==> src/rtl/ts_pkg.sv <==
// Shared types and constants for the timestamp clock and snapshot arbiter.
// Optional set path is enabled with the TS_SET_EN macro.
package ts_pkg;

   localparam logic [31:0] NS_PER_SEC = 32'd1_000_000_000;

   typedef struct packed {
      logic [31:0] seconds;
      logic [31:0] nanoseconds;
   } ts_t;

   typedef enum logic {
      IDLE = 1'b0,
      HOLD = 1'b1
   } arb_state_t;

   function automatic logic [31:0] ts_inc(input int freq_mhz);
      return 32'(1000 / freq_mhz);
   endfunction

endpackage

==> src/rtl/ts_counter.sv <==
// Free-running seconds/nanoseconds clock with carry rollover and an absolute-time load.
// The load port is only active when TS_SET_EN is defined.
module ts_counter
   import ts_pkg::*;
#(
   parameter logic [31:0] INC = 32'd20
) (
   input  logic        clk,
   input  logic        reset,
   input  logic        set_valid,
   input  logic [31:0] set_seconds,
   input  logic [31:0] set_nanoseconds,
   output logic        set_err,
   output logic [31:0] cur_seconds,
   output logic [31:0] cur_nanoseconds
);

   logic [32:0] ns_sum;
   logic        ns_wrap;
   logic [31:0] ns_next;
   logic        set_ok;
   logic        set_bad;

   assign ns_sum  = {1'b0, cur_nanoseconds} + {1'b0, INC};
   assign ns_wrap = (ns_sum >= {1'b0, NS_PER_SEC});
   assign ns_next = ns_wrap ? 32'(ns_sum - {1'b0, NS_PER_SEC}) : ns_sum[31:0];

`ifdef TS_SET_EN
   assign set_ok  = set_valid && (set_nanoseconds < NS_PER_SEC);
   assign set_bad = set_valid && !(set_nanoseconds < NS_PER_SEC);
`else
   logic unused_set;
   assign unused_set = ^{set_valid, set_seconds, set_nanoseconds};
   assign set_ok     = 1'b0;
   assign set_bad    = 1'b0;
`endif

   always_ff @(posedge clk or posedge reset) begin
      if (reset) begin
         cur_seconds     <= '0;
         cur_nanoseconds <= '0;
         set_err         <= 1'b0;
      end else begin
         set_err <= set_bad;
         // A valid load replaces this cycle's increment outright.
         if (set_ok) begin
            cur_seconds     <= set_seconds;
            cur_nanoseconds <= set_nanoseconds;
         end else begin
            cur_nanoseconds <= ns_next;
            if (ns_wrap) cur_seconds <= cur_seconds + 32'd1;
         end
      end
   end

endmodule

==> src/rtl/ts_snapshot_arb.sv <==
// Per-requester timestamp capture slots drained round-robin through one valid/ready port.
// Set path of the embedded clock is controlled by TS_SET_EN.
module ts_snapshot_arb
   import ts_pkg::*;
#(
   parameter int NUM_REQ = 4,
   parameter int FREQ    = 50
) (
   input  logic                       clk,
   input  logic                       reset,
   input  logic [NUM_REQ-1:0]         req,
   input  logic                       set_valid,
   input  logic [31:0]                set_seconds,
   input  logic [31:0]                set_nanoseconds,
   output logic                       set_err,
   output logic [31:0]                cur_seconds,
   output logic [31:0]                cur_nanoseconds,
   output logic                       snap_valid,
   input  logic                       snap_ready,
   output logic [$clog2(NUM_REQ)-1:0] snap_id,
   output logic [31:0]                snap_seconds,
   output logic [31:0]                snap_nanoseconds,
   output logic [NUM_REQ-1:0]         overrun,
   input  logic [NUM_REQ-1:0]         overrun_clr
);

   localparam int IDW = $clog2(NUM_REQ);

   ts_t                cur_ts;
   ts_t                slot [NUM_REQ];
   logic [NUM_REQ-1:0] pending;
   logic [NUM_REQ-1:0] drain_hit;
   logic [NUM_REQ-1:0] cap;
   logic [NUM_REQ-1:0] ovr_new;
   logic [IDW-1:0]     rr_ptr;
   logic [IDW-1:0]     win;
   logic [IDW:0]       scan_sum;
   logic               any_pend;
   logic               load;
   arb_state_t         state, state_nxt;

   ts_counter #(.INC(ts_inc(FREQ))) u_counter (
      .clk             (clk),
      .reset           (reset),
      .set_valid       (set_valid),
      .set_seconds     (set_seconds),
      .set_nanoseconds (set_nanoseconds),
      .set_err         (set_err),
      .cur_seconds     (cur_seconds),
      .cur_nanoseconds (cur_nanoseconds)
   );

   assign cur_ts = {cur_seconds, cur_nanoseconds};

   // First pending slot at or above rr_ptr, wrapping.
   always_comb begin
      any_pend = 1'b0;
      win      = '0;
      scan_sum = '0;
      for (int k = 0; k < NUM_REQ; k++) begin
         scan_sum = {1'b0, rr_ptr} + (IDW+1)'(k);
         if (scan_sum >= (IDW+1)'(NUM_REQ)) scan_sum = scan_sum - (IDW+1)'(NUM_REQ);
         if (!any_pend && pending[scan_sum[IDW-1:0]]) begin
            any_pend = 1'b1;
            win      = scan_sum[IDW-1:0];
         end
      end
   end

   always_comb begin
      state_nxt = state;
      load      = 1'b0;
      case (state)
         IDLE: if (any_pend) begin
            load      = 1'b1;
            state_nxt = HOLD;
         end
         HOLD: if (snap_ready) begin
            if (any_pend) load = 1'b1;
            else          state_nxt = IDLE;
         end
         default: state_nxt = IDLE;
      endcase
   end

   always_comb begin
      drain_hit = '0;
      for (int i = 0; i < NUM_REQ; i++) drain_hit[i] = load && (win == IDW'(i));
   end

   // A slot being drained this cycle may be refilled without counting as a loss.
   assign cap     = req & (~pending | drain_hit);
   assign ovr_new = req & pending & ~drain_hit;

   assign snap_valid = (state == HOLD);

   always_ff @(posedge clk or posedge reset) begin
      if (reset) state <= IDLE;
      else       state <= state_nxt;
   end

   always_ff @(posedge clk or posedge reset) begin
      if (reset) begin
         pending          <= '0;
         overrun          <= '0;
         rr_ptr           <= '0;
         snap_id          <= '0;
         snap_seconds     <= '0;
         snap_nanoseconds <= '0;
         for (int i = 0; i < NUM_REQ; i++) slot[i] <= '0;
      end else begin
         if (load) begin
            snap_id          <= win;
            snap_seconds     <= slot[win].seconds;
            snap_nanoseconds <= slot[win].nanoseconds;
            rr_ptr           <= (win == IDW'(NUM_REQ-1)) ? '0 : win + IDW'(1);
         end
         for (int i = 0; i < NUM_REQ; i++) begin
            if (cap[i]) begin
               slot[i]    <= cur_ts;
               pending[i] <= 1'b1;
            end else if (drain_hit[i]) begin
               pending[i] <= 1'b0;
            end
         end
         overrun <= (overrun & ~overrun_clr) | ovr_new;
      end
   end

endmodule

==> config.mk <==
export PLATFORM = asap7
export DESIGN_NAME = ts_snapshot_arb
export DESIGN_NICKNAME = d
export VERILOG_FILES = /design/src/rtl/ts_pkg.sv /design/src/rtl/ts_counter.sv /design/src/rtl/ts_snapshot_arb.sv
export SDC_FILE = /design/constraint.sdc
export NUM_CORES = 1
export LEC_CHECK = 0
export BUFFER_PORTS_ARGS = -buffer_cell BUFx2_ASAP7_75t_R
export CAP_MARGIN = 20
export CORE_MARGIN = 1.5
export CORE_UTILIZATION = 28
export CORNER = TC
export DETAILED_ROUTE_END_ITERATION = 12
export PLACE_DENSITY_LB_ADDON = 0.12
export SLEW_MARGIN = 20
export SYNTH_ARGS = -nofsm -noshare
export SYNTH_HDL_FRONTEND = slang
export SYNTH_SLANG_ARGS = --single-unit
==> constraint.sdc <==
# times in ps, capacitances in fF
create_clock -name clk -period 1950 [get_ports clk]
set_input_delay 487.5 -clock clk [delete_from_list [all_inputs] [get_ports clk]]
set_output_delay 487.5 -clock clk [all_outputs]
set_load 0.5 [all_outputs]
==> summary.md, run 1 <==
| Metric | Value |
|---|---|
| Hold Vio Cnt, Final | 0 |
| Relative slew slack | 0.193 |
| Post_cts resized | 0 |
| Min-delay src | overrun[0] |
| Footprint of the multi-input gates | around 120 µm² |
| Crit path max fanout | 63 |
| Top-area cell type share of the netlist area | 0.523 |
| LEAKAGE | about 0.22 µW |
| Grt peak-use layer | M2 |
| Die height | 34.6 µm |
| Critical Path AT | between 900 and 1000 ps |
| Die X | 34.6 µm |
| Total GRT Usage | 0.0675 |
| Clock sink count | approximately 390 |
| R2r endpoint | slot[207] |
| Most area-consuming cells after synthesis | DFFASRHQNx1 (52%), OA21x2 (11%), NAND2x1 (9.6%), AND2x2 (3.8%), AO21x1 (3.4%) |
| Cell taking the most area after synthesis | DFFASRHQNx1 |
| Avg Vias per Cell | a little over 7 |
| Final Core Density | 0.323 |
| CTS clock-pin slew for the worst setup and hold paths | approximately 15 ps |
| Routability cong. | roughly 0.52 |
| Initial core utilization | 0.283 |
| M3 global-route usage | 0.134 |
| Final HPWL DP | around 4100 µm |
| Share of layout cells above drive strength 1 | 0.306 |
| Crit path cell chain | BUFx2 -> NOR2x1 -> NOR2x1 -> BUFx3 -> AND2x2 -> AO21x1 -> NAND2x1 -> BUFx10 -> BUFx24 -> BUFx24 -> NAND2x1 -> OA21x2 |
| Port-buffer cells | between 100 and 150 |
| Filler cell count | 4534 |
| WL final | 6860 µm |
| Pre-antenna DRT Iters | 4 |
| Max Freq | between 1000 and 1500 MHz |
| Via count | approximately 18000 |
| Top Ports | approximately 210 |
| CTS H-tree lvls | 1 |
| Setup total negative slack | 0 ps |
| Slew of the pin with the lowest slew margin | between 200 and 300 ps |
| Drt wl/cell | 2.67 µm |
| Synth cell types | 40 |
| CP endpoint kind | flip-flop |
| Slowest CP cell | BUFx3 |
| Worst Hold Depth | 1 |
| M2 usage | 0.170 |
| Clock insertion delay at the later pin of the skew report | 99 ps |
| Buf/Inv on CP | 5 |
| FFs w/ async S/R, synth | 1.00 |
| Die ar. | between 1000 and 1500 µm² |
| Post-CTS setup buffers | 0 |
| Status | completed |
| Max Slew Vio Count | 0 |
| Largest net degree at the start of global routing | about 130 |
| PD cells | 3820 nW/µm² |
| Cell row count | 116 |
| Cell area after synthesis | ~280 µm² |
| Max clock buf depth | 3 |
| CTS tree | built |
| Cells after Synth | roughly 1800 |
| ANT cells | 0 |
| Worst Hold End | overrun[0] |
| Crit share post-route | 0.470 |
| CTS Hold Buffers Added | 0 |
| Sequential fraction of the synthesis area | 0.523 |
| Total CTS buffers | 24 |
| Crit path kind | in2reg |
| Unrepaired setup endpoints after global routing | false |
| Grt ovf | 0 |
| R2r startpoint | pending[1] |
| Slowest stage delay, CP | around 75 ps |
| Type of the tightest min-delay check | reg2reg |
| Synthesis-stage register bit count | a little under 400 |
| Setup violators final | 0 |
| FF-to-FF setup slack | about 1300 ps |
| Area growth, synth to finish | 14.4% |
| Top cell family by delay on the critical path | buffers and inverters |
| Worst EP required | just over 2000 ps |
| Primary FF master, synth | DFFASRHQNx1 |
| Startpoint Class | input port |
| Grt M4 use | 0.0160 |
| Vias in the first global route | 16400 |
| Core area | a little under 1000 µm² |
| Yosys warning count | 1 |
| Root buf cell | BUFx8 |
| Fin crit period | just over 900 ps |
| Max cap viols | 0 |
| Reg area | 146 µm² |
| Worst clock skew | ~11 ps |
| Reg2Reg Depth | 11 |
| DR iter-0 viols | roughly 310 |
| Max IR drop VDD | between 1500 and 2000 µV |
| Global-route wire length before repair | between 10000 and 15000 µm |
| Layout Nets | ~2300 |
| Remaining DRCs | 0 |
| Mean post-synth cell area | approximately 0.15 µm² |
| Routed Antenna Nets | 0 |
==> placed cells by master (no fill, tap or decap), types with 20 or more instances in the layout <==
cell         instances
INVx1              149
OA21x2             296
NAND2x1            306
OR3x1               32
AND2x2             122
BUFx16f             24
AOI21x1             22
BUFx2              144
AO21x1             108
XNOR2x2             37
TIEHIx1            385
DFFASRHQNx1        385
OR4x1               20
AOI22x1             40
==> state kept, by name, summed over array words and instances, names as in the netlist <==
register	count
u_counter.cur_seconds	32
snap_seconds	32
slot	248
u_counter.cur_nanoseconds	30
snap_nanoseconds	30
overrun	4
snap_valid	1
snap_id	2
pending	4
rr_ptr	2
==> synthesized netlist by cell type (15+ instances only) <==
master / count
OA21x2: 296
AO21x1: 108
OAI21x1: 17
OR3x1: 32
AO221x1: 15
OR4x1: 20
AND2x2: 122
BUFx2: 108
AOI22x1: 40
DFFASRHQNx1: 385
NAND2x1: 306
AOI21x1: 22
XNOR2x1: 17
OAI22x1: 15
INVx1: 150
XNOR2x2: 37
==> worst reg2reg max path, stage delays in order, from the launching register on <==
cell         delay, ps
DFFASRHQNx1         85
AND4x1              45
NOR2x1              23
BUFx3               75
AND2x2              64
AO21x1              47
NAND2x1             18
BUFx10              26
BUFx24              30
BUFx24              50
NAND2x1            110
OA21x2              28
==> power breakdown <==
group	internal (µW)	switching, µW	leakage [µW]	total [µW]
sequential	377	65.7	0.0681	443
combinational	310	280	0.132	590
clock	102	84.9	0.0150	187
==> stage by stage <==
step	setup WS [ps]	std cells	hold WS, ps	cell area [µm²]	power (µW)
4_1_cts	1109	2565	57.2	318	1230
3_3_place_gp	1003	2523	56.1	308	1040
6_report	1033	2569	56.8	319	1220
3_5_place_dp	1003	2523	57.5	308	1040
5_1_grt	1021	2569	58.8	319	1280
2_1_floorplan	391	2191	54.0	296	960
==> worst max-delay path by stage <==
| stage | start | to | slack, ps | depth (start not counted) |
|---|---|---|---|---|
| 2_1_floorplan | reset | overrun[0] | 391 | 1 |
| 3_3_place_gp | snap_ready | slot[33] | 1003 | 8 |
| 6_report | snap_ready | slot[207] | 1033 | 12 |
| 3_5_place_dp | snap_ready | snap_nanoseconds[19] | 1003 | 8 |
| 5_1_grt | snap_ready | slot[205] | 1021 | 12 |
| 4_1_cts | snap_ready | snap_seconds[20] | 1109 | 8 |
==> routing by layer <==
metal  vias to the layer above  wire (µm)
M5                           0        160
M1                        6482          -
M4                         124        442
M6                           0          0
M7                           -          0
M3                         680       3280
M2                       11000       2980
==> cells by family (layout without fill, tap and decap cells) <==
logic type / Yosys count / in the layout / synth area share
buf+inv: 267 / 354 / 0.0554
simple gates: 539 / 539 / 0.173
flops: 385 / 385 / 0.523
other cells: 2 / 390 / 0.000313
compound gates: 553 / 553 / 0.215
xor+xnor: 57 / 57 / 0.0336
==> final cells by class <==
cell class,instances,area share
clock inverter,5,0.00114
clock buffer,37,0.0298
sequential,385,0.457
inverter,150,0.0207
timing repair buffer,162,0.0431
tie,390,0.0534
tap,291,0.0266
multi-input combinational,1149,0.368
Power figures use the tool's default switching activity.
==> inputs of run 2 (changes only) <==
==> constraint.sdc (replaced) <==
# times in ps, capacitances in fF
create_clock -name clk -period 860 [get_ports clk]
set_input_delay 215 -clock clk [delete_from_list [all_inputs] [get_ports clk]]
set_output_delay 215 -clock clk [all_outputs]
set_load 0.5 [all_outputs]
==> run 2 against run 1 <==
Sequential power is 130% higher. First-iteration DRC count rose by 19%. Power increased by 130%. Register-to-register slack worse by 1100 ps. Global-route usage increased by 0.050 points. Wire length increased by 1.1%. Clock skew is 1.2 ps higher. Setup slack worse by 770 ps. Critical endpoint is now u_counter.cur_nanoseconds[29]. Largest power group unchanged.
==> summary.md, run 2 (same netlist as run 1, synthesis figures left out) <==
| Metric | Value |
|---|---|
| Status | completed |
| Initial core utilization | 0.283 (unchanged) |
| Slowest CP cell | OR5x1 |
| Max IR drop VDD | 5140 µV (+180%) |
| Global-route wire length before repair | 10300 µm (+0.40%) |
| Unrepaired setup endpoints after global routing | false |
| Largest net degree at the start of global routing | 128 (+2.4%) |
| Final HPWL DP | 4360 µm (+5.1%) |
| CP endpoint kind | flip-flop |
| Max reg flops | 248 (unchanged) |
| Cell row count | 116 (unchanged) |
| Crit path kind | reg2reg |
| Max Freq | around 1700 MHz |
| Die height | 34.6 µm (unchanged) |
| Avg Vias per Cell | 7.13 (+0.24%) |
| Root buf cell | BUFx8 |
| Footprint of the multi-input gates | 118 µm² (unchanged) |
| Max clock buf depth | 3 (unchanged) |
| Total CTS buffers | 24 (unchanged) |
| Max cap viols | 0 (unchanged) |
| Tot Pwr | 2770 µW (+130%) |
| CTS tree | built |
| Post-CTS setup buffers | 0 (unchanged) |
| Comb power frac | 0.480 (-0.003) |
| Internal power | 1790 µW (+130%) |
| Die ar. | 1190 µm² (unchanged) |
| Die X | 34.6 µm (unchanged) |
| Remaining DRCs | 0 (unchanged) |
| Max Slew Vio Count | 0 (unchanged) |
| Setup crit end | u_counter.cur_nanoseconds[29] |
| Crit path max fanout | 16 (-75%) |
| P_sw | 979 µW (+130%) |
| Worst clock skew | 12.2 ps (+1.16 ps) |
| Type of the tightest min-delay check | reg2reg |
| Crit share post-route | 0.689 |
| Worst EP required | 936 ps (-1089 ps) |
| Most frequent cells in the layout | DFFASRHQNx1 (385), TIEHIx1 (385), NAND2x1 (306) |
| FF-to-FF setup slack | 268 ps (-1061 ps) |
| Clock sink count | 385 (unchanged) |
| Slew of the pin with the lowest slew margin | 225 ps (-33.5 ps) |
| Placed Cells incl. Taps | 2527 (+0.16%) |
| Final Cell Area | 319 µm² (-0.24%) |
| PD cells | 8690 nW/µm² (+130%) |
| Top cell family by delay on the critical path | simple AND/OR/NAND/NOR gates |
| Critical Path AT | 668 ps (-324 ps) |
| Share of layout cells above drive strength 1 | 0.305 (-0.000610) |
| Hold Vio Cnt, Final | 0 (unchanged) |
| Crit path cell chain | OR5x1 -> OR5x1 -> OR3x1 -> AND2x2 -> OR5x1 -> AND2x2 -> AOI21x1 -> AND4x1 -> OA21x2 |
| Pre-antenna DRT Iters | 4 (unchanged) |
| Reg area | 146 µm² (unchanged) |
| Grt ovf | 0 (unchanged) |
| Most used cell, CP | OR5x1 |
| Largest Register | slot |
| Setup total negative slack | 0 ps (unchanged) |
| ANT cells | 0 (unchanged) |
| Placed Area | 308 µm² (+0.19%) |
| Sequential power share | 0.364 (about the same) |
| Worst path depth | 9 (-3) |
| Slowest stage delay, CP | 96 ps (+21 ps) |
| Routability cong. | 0.531 (+2.2%) |
| Routed Antenna Nets | 0 (unchanged) |
| Top Ports | 212 (unchanged) |
| Sw Share | 0.354 (+0.000881) |
| LEAKAGE | 0.213 µW (-0.93%) |
| CTS Hold Buffers Added | 0 (unchanged) |
| Total GRT Usage | 0.0680 (+0.000500) |
| Vias in the first global route | 16300 (-0.38%) |
| Post-Layout Cell Count | 2567 (-0.078%) |
| Clock insertion delay at the later pin of the skew report | 99 ps (about the same) |
| Relative slew slack | 0.297 (+0.105) |
| Area growth, synth to finish | 14.1% |
| R2r endpoint | u_counter.cur_nanoseconds[29] |
| Reg2Reg Depth | 9 (-2) |
| Buf/Inv on CP | 0 (-5) |
| R2r startpoint | u_counter.cur_nanoseconds[15] |
| Layout Nets | 2338 (unchanged) |
| CTS H-tree lvls | 1 (unchanged) |
| WL final | 6930 µm (+1.1%) |
| Port-buffer cells | 141 (unchanged) |
| Fin crit period | roughly 590 ps |
| Setup violators final | 0 (unchanged) |
| Drt wl/cell | 2.70 µm (+1.1%) |
| DR iter-0 viols | 372 (+19%) |
| Post_cts resized | 0 (unchanged) |
| Via count | 18300 (+0.16%) |
| Critical Path Start | u_counter.cur_nanoseconds[15] |
| Startpoint Class | flip-flop |
| Filler cell count | 4601 (+1.5%) |
| Power share of the clock group | 0.156 (+0.003) |
| CTS clock-pin slew for the worst setup and hold paths | 17 ps (+2 ps) |
| Top Registers | slot: 248 flops, snap_seconds: 32 flops, u_counter.cur_seconds: 32 flops |
| Core area | 988 µm² (unchanged) |
## run 2: through the flow
stage / util / hold slack [ps] / setup slack [ps]
2_1_floorplan: - / 54.0 / 117
3_3_place_gp: 0.312 / 55.9 / 221
3_5_place_dp: 0.312 / 57.4 / 223
4_1_cts: 0.322 / 57.1 / 265
5_1_grt: 0.322 / 58.2 / 249
6_report: 0.322 / 56.1 / 268
## run 2: how the worst min path moves through the flow
stage	slack [ps]	cells after the start	to	startpoint
after detailed placement	57	0	u_counter.cur_nanoseconds[2]	u_counter.cur_nanoseconds[2]
after CTS	57	1	overrun[1]	overrun[1]
after global routing	58	1	overrun[1]	overrun[1]
final	56	1	overrun[1]	overrun[1]
after global placement	56	0	u_counter.cur_nanoseconds[2]	u_counter.cur_nanoseconds[2]
after floorplan	54	0	u_counter.cur_nanoseconds[2]	u_counter.cur_nanoseconds[2]
## run 2: layer usage
metal  share of wire  global-route usage  up-vias  wire, µm
M6                 0                   0        0         0
M4             0.062              0.0141      118       429
M2              0.43               0.169    11000      3010
M1                 -                   -     6477         -
M5             0.019             0.00949        0       131
M3              0.49               0.138      724      3360
M7                 0                   0        -         0
## run 2: final cells by class
class,instances,area share
tie,390,0.0536
clock buffer,37,0.0307
clock inverter,3,0.000824
tap,291,0.0266
sequential,385,0.458
timing repair buffer,162,0.0401
inverter,150,0.0209
multi-input combinational,1149,0.369
## run 2: power by group through the flow
stage          Sequential [µW]  Combinational, µW  Clock (µW)
6_report                  1010               1330         431
4_1_cts                   1010               1350         442
5_1_grt                   1020               1410         457
3_5_place_dp              1020               1340           0
3_3_place_gp              1020               1330           0
2_1_floorplan             1000               1170           0
==> inputs of run 3 (changes only) <==
--- a/config.mk
+++ b/config.mk
@@ -5,6 +5,7 @@
 export SDC_FILE = /design/constraint.sdc
 export NUM_CORES = 1
 export LEC_CHECK = 0
+export ABC_AREA = 1
 export BUFFER_PORTS_ARGS = -buffer_cell BUFx2_ASAP7_75t_R
 export CAP_MARGIN = 20
 export CORE_MARGIN = 1.5
==> constraint.sdc (replaced) <==
# times in ps, capacitances in fF
create_clock -name clk -period 590 [get_ports clk]
set_input_delay 147.5 -clock clk [delete_from_list [all_inputs] [get_ports clk]]
set_output_delay 147.5 -clock clk [all_outputs]
set_load 0.5 [all_outputs]
==> run 3 against run 2 <==
First-iteration DRC count rose by 18%. Global-route usage rose by 1.0 points. Clock skew rose by 0.59 ps. Wire length rose by 36%. Clock power increased by 48%. Critical path type unchanged. Setup slack worse by 210 ps. Sequential power increased by 13%. Power rose by 45%. Critical endpoint is now slot[19]. Hold slack better by 0.36 ps. Largest cell class is now multi-input gates. Register-to-register slack worse by 210 ps.
==> summary.md, run 3 <==
| Metric | Value |
|---|---|
| Status | completed |
| Layout Nets | 2883 (+23%) |
| M3 wire length | 4610 µm (+37%) |
| Crit share post-route | 0.904 (+0.215) |
| Clock sink count | 385 (unchanged) |
| Avg Vias per Cell | 7.38 (+3.6%) |
| Pre-antenna DRT Iters | 4 (unchanged) |
| Worst EP required | 665 ps (-271 ps) |
| Drt wl/cell | 3.01 µm (+11%) |
| Setup violators final | 0 (unchanged) |
| Cell area after synthesis | 336 µm² (+20%) |
| Core area | 1190 µm² (+20%) |
| M2 WL | 4060 µm (+35%) |
| Worst clock skew | 12.8 ps (+0.586 ps) |
| Final HPWL DP | 5870 µm (+35%) |
| Setup total negative slack | 0 ps (unchanged) |
| Area growth, synth to finish | 11.6% |
| Total GRT Usage | 0.0781 (+0.0101) |
| Die ar. | 1420 µm² (+19%) |
| Final Cell Area | 375 µm² (+18%) |
| Relative slew slack | 0.159 (-0.138) |
| CTS H-tree lvls | 1 (unchanged) |
| Placed Cells incl. Taps | 3097 (+23%) |
| Slowest CP cell | BUFx3 |
| Reg2Reg Depth | 12 (+3) |
| Crit path cell chain | INVx2 -> AOI21x1 -> NAND2x1 -> OAI21x1 -> OR3x1 -> NAND2x1 -> NAND2x1 -> NOR2x1 -> AOI21x1 -> BUFx3 -> OR3x1 -> NAND2x1 |
| Unrepaired setup endpoints after global routing | false |
| Yosys warning count | 1 (unchanged) |
| Slew of the pin with the lowest slew margin | 269 ps (+44.2 ps) |
| Startpoint Class | flip-flop |
| Cells after Synth | 2386 (+32%) |
| Port-buffer cells | 141 (unchanged) |
| DR iter-0 viols | 438 (+18%) |
| Synth cell types | 34 (-15%) |
| Type of the tightest min-delay check | in2reg |
| ANT cells | 0 (unchanged) |
| Cell taking the most area after synthesis | DFFASRHQNx1 |
| Worst Hold Depth | 2 (+1) |
| CP endpoint kind | flip-flop |
| PD cells | 10700 nW/µm² (+23%) |
| Remaining DRCs | 0 (unchanged) |
| Die X | 37.7 µm (+8.9%) |
| Hold Vio Cnt, Final | 0 (unchanged) |
| WL final | 9450 µm (+36%) |
| LEAKAGE | 0.251 µW (+18%) |
| Via count | 23200 (+27%) |
| Die height | 37.7 µm (+8.9%) |
| Top Ports | 212 (unchanged) |
| Sequential fraction of the synthesis area | 0.434 (-0.0889) |
| Initial core utilization | 0.283 (+0.000760) |
| Placed Area | 365 µm² (+18%) |
| Mean post-synth cell area | 0.141 µm² (-8.9%) |
| Commonest cells in the netlist | DFFASRHQNx1 (385), NOR2x1 (269), AO21x1 (254), NAND2x1 (243), INVx1 (233) |
| Routability cong. | 0.558 (+5.1%) |
| Wire length on M4 | 571 µm (+33%) |
| Primary FF master, synth | DFFASRHQNx1 |
| Crit path max fanout | 62 (+46) |
| Global-route wire length before repair | 13800 µm (+34%) |
| Post-CTS setup buffers | 0 (unchanged) |
| Count leader, synth | DFFASRHQNx1 |
| Max clock buf depth | 3 (unchanged) |
| Max cap viols | 0 (unchanged) |
| Worst Hold End | overrun[3] |
| Top-area cell type share of the netlist area | 0.434 (-0.0889) |
| Most area-consuming cells after synthesis | DFFASRHQNx1 (43%), NOR2x1 (7.0%), AO21x1 (6.6%), NAND2x1 (6.3%), OAI21x1 (5.6%) |
| Routed Antenna Nets | 0 (unchanged) |
| Max reg flops | 248 (unchanged) |
| Tot Pwr | 4010 µW (+45%) |
| Most used cell, CP | NAND2x1 |
| CTS clock-pin slew for the worst setup and hold paths | 17 ps (about the same) |
| Synthesis-stage register bit count | 385 (unchanged) |
| Final Core Density | 0.316 (-0.00623) |
| Top Registers | slot: 248 flops, snap_seconds: 32 flops, u_counter.cur_seconds: 32 flops |
| Post_cts resized | 0 (unchanged) |
| Max IR drop VDD | 9280 µV (+81%) |
| CTS tree | built |
| Fin crit period | 533 ps (-59.1 ps) |
| Crit path kind | reg2reg |
| Grt ovf | 0 (unchanged) |
| Share of layout cells above drive strength 1 | 0.165 (-0.140) |
| FFs w/ async S/R, synth | 1.00 (unchanged) |
| Cell row count | 127 (+9.5%) |
| CTS Hold Buffers Added | 0 (unchanged) |
| Largest Register | slot |
| Critical Path AT | 608 ps (-60 ps) |
| Max Slew Vio Count | 0 (unchanged) |
| Most frequent cells in the layout | DFFASRHQNx1 (385), TIEHIx1 (385), NOR2x1 (269) |
| Post-Layout Cell Count | 3142 (+22%) |
| R2r endpoint | slot[19] |
| Slowest stage delay, CP | 90 ps (-6 ps) |
| Top cell family by delay on the critical path | simple AND/OR/NAND/NOR gates |
| Largest net degree at the start of global routing | 96 (-25%) |
| Buf/Inv on CP | 2 (+2) |
| R2r startpoint | rr_ptr[0] |
| FF-to-FF setup slack | 57 ps (-211 ps) |
| Clock insertion delay at the later pin of the skew report | 101 ps (+2 ps) |
| Min-delay src | overrun_clr[3] |
| Total CTS buffers | 25 (+4.2%) |
| Vias in the first global route | 21200 (+30%) |
| Root buf cell | BUFx8 |
| Max Freq | 1880 MHz (+11%) |
-- run 3: layout make-up --
cell class	instances	area, µm²
fillers	5557	812
multi-input cells	1564	165
repair buffers	204	17.7
clock buffers	36	9.39
inverters	237	10.7
flip-flops and latches	385	146
tie cells	390	17.1
clock inverters	8	0.729
well taps	318	9.27
-- run 3: worst max-delay path by stage --
stage	from	end	cells past startpoint
2_1_floorplan	reset	overrun[0]	1
3_3_place_gp	rr_ptr[0]	slot[59]	12
3_5_place_dp	rr_ptr[0]	slot[19]	12
4_1_cts	rr_ptr[0]	slot[26]	12
5_1_grt	rr_ptr[0]	slot[19]	12
6_report	rr_ptr[0]	slot[19]	12
-- run 3: logic make-up (layout without fill, tap and decap cells) --
group	Yosys count	after routing	synth area share
compound gates	644	644	0.204
flops	385	385	0.434
xor+xnor	51	51	0.0244
other cells	2	390	0.000260
simple gates	869	869	0.261
buf+inv	435	485	0.0762
-- run 3: layer usage --
layer,vias to the layer above,share of wire,GRT usage
M1,8202,-,-
M2,13800,0.43,0.194
M3,1069,0.49,0.160
M4,163,0.060,0.0119
M5,0,0.023,0.0134
M6,0,0,0
M7,-,0,0
-- run 3: stage by stage --
step | hold WS, ps | setup WS (ps)
after floorplan | 44.5 | 95.4
after global placement | 57.6 | 72.3
after detailed placement | 57.9 | 61.0
after CTS | 45.9 | 57.7
after global routing | 47.8 | 39.7
final | 56.5 | 56.9
-- run 3: worst register-to-register path: cells and delay by family, from the launching register on --
family	cells	stage delay, ps
compound gates	3	68
buf+inv	2	122
flops	1	85
simple gates	7	235
-- run 3: power breakdown --
group	total [µW]	switching (µW)	internal, µW
combinational	2230	1420	812
clock	636	298	338
sequential	1140	134	1010
total	4010	1850	2160
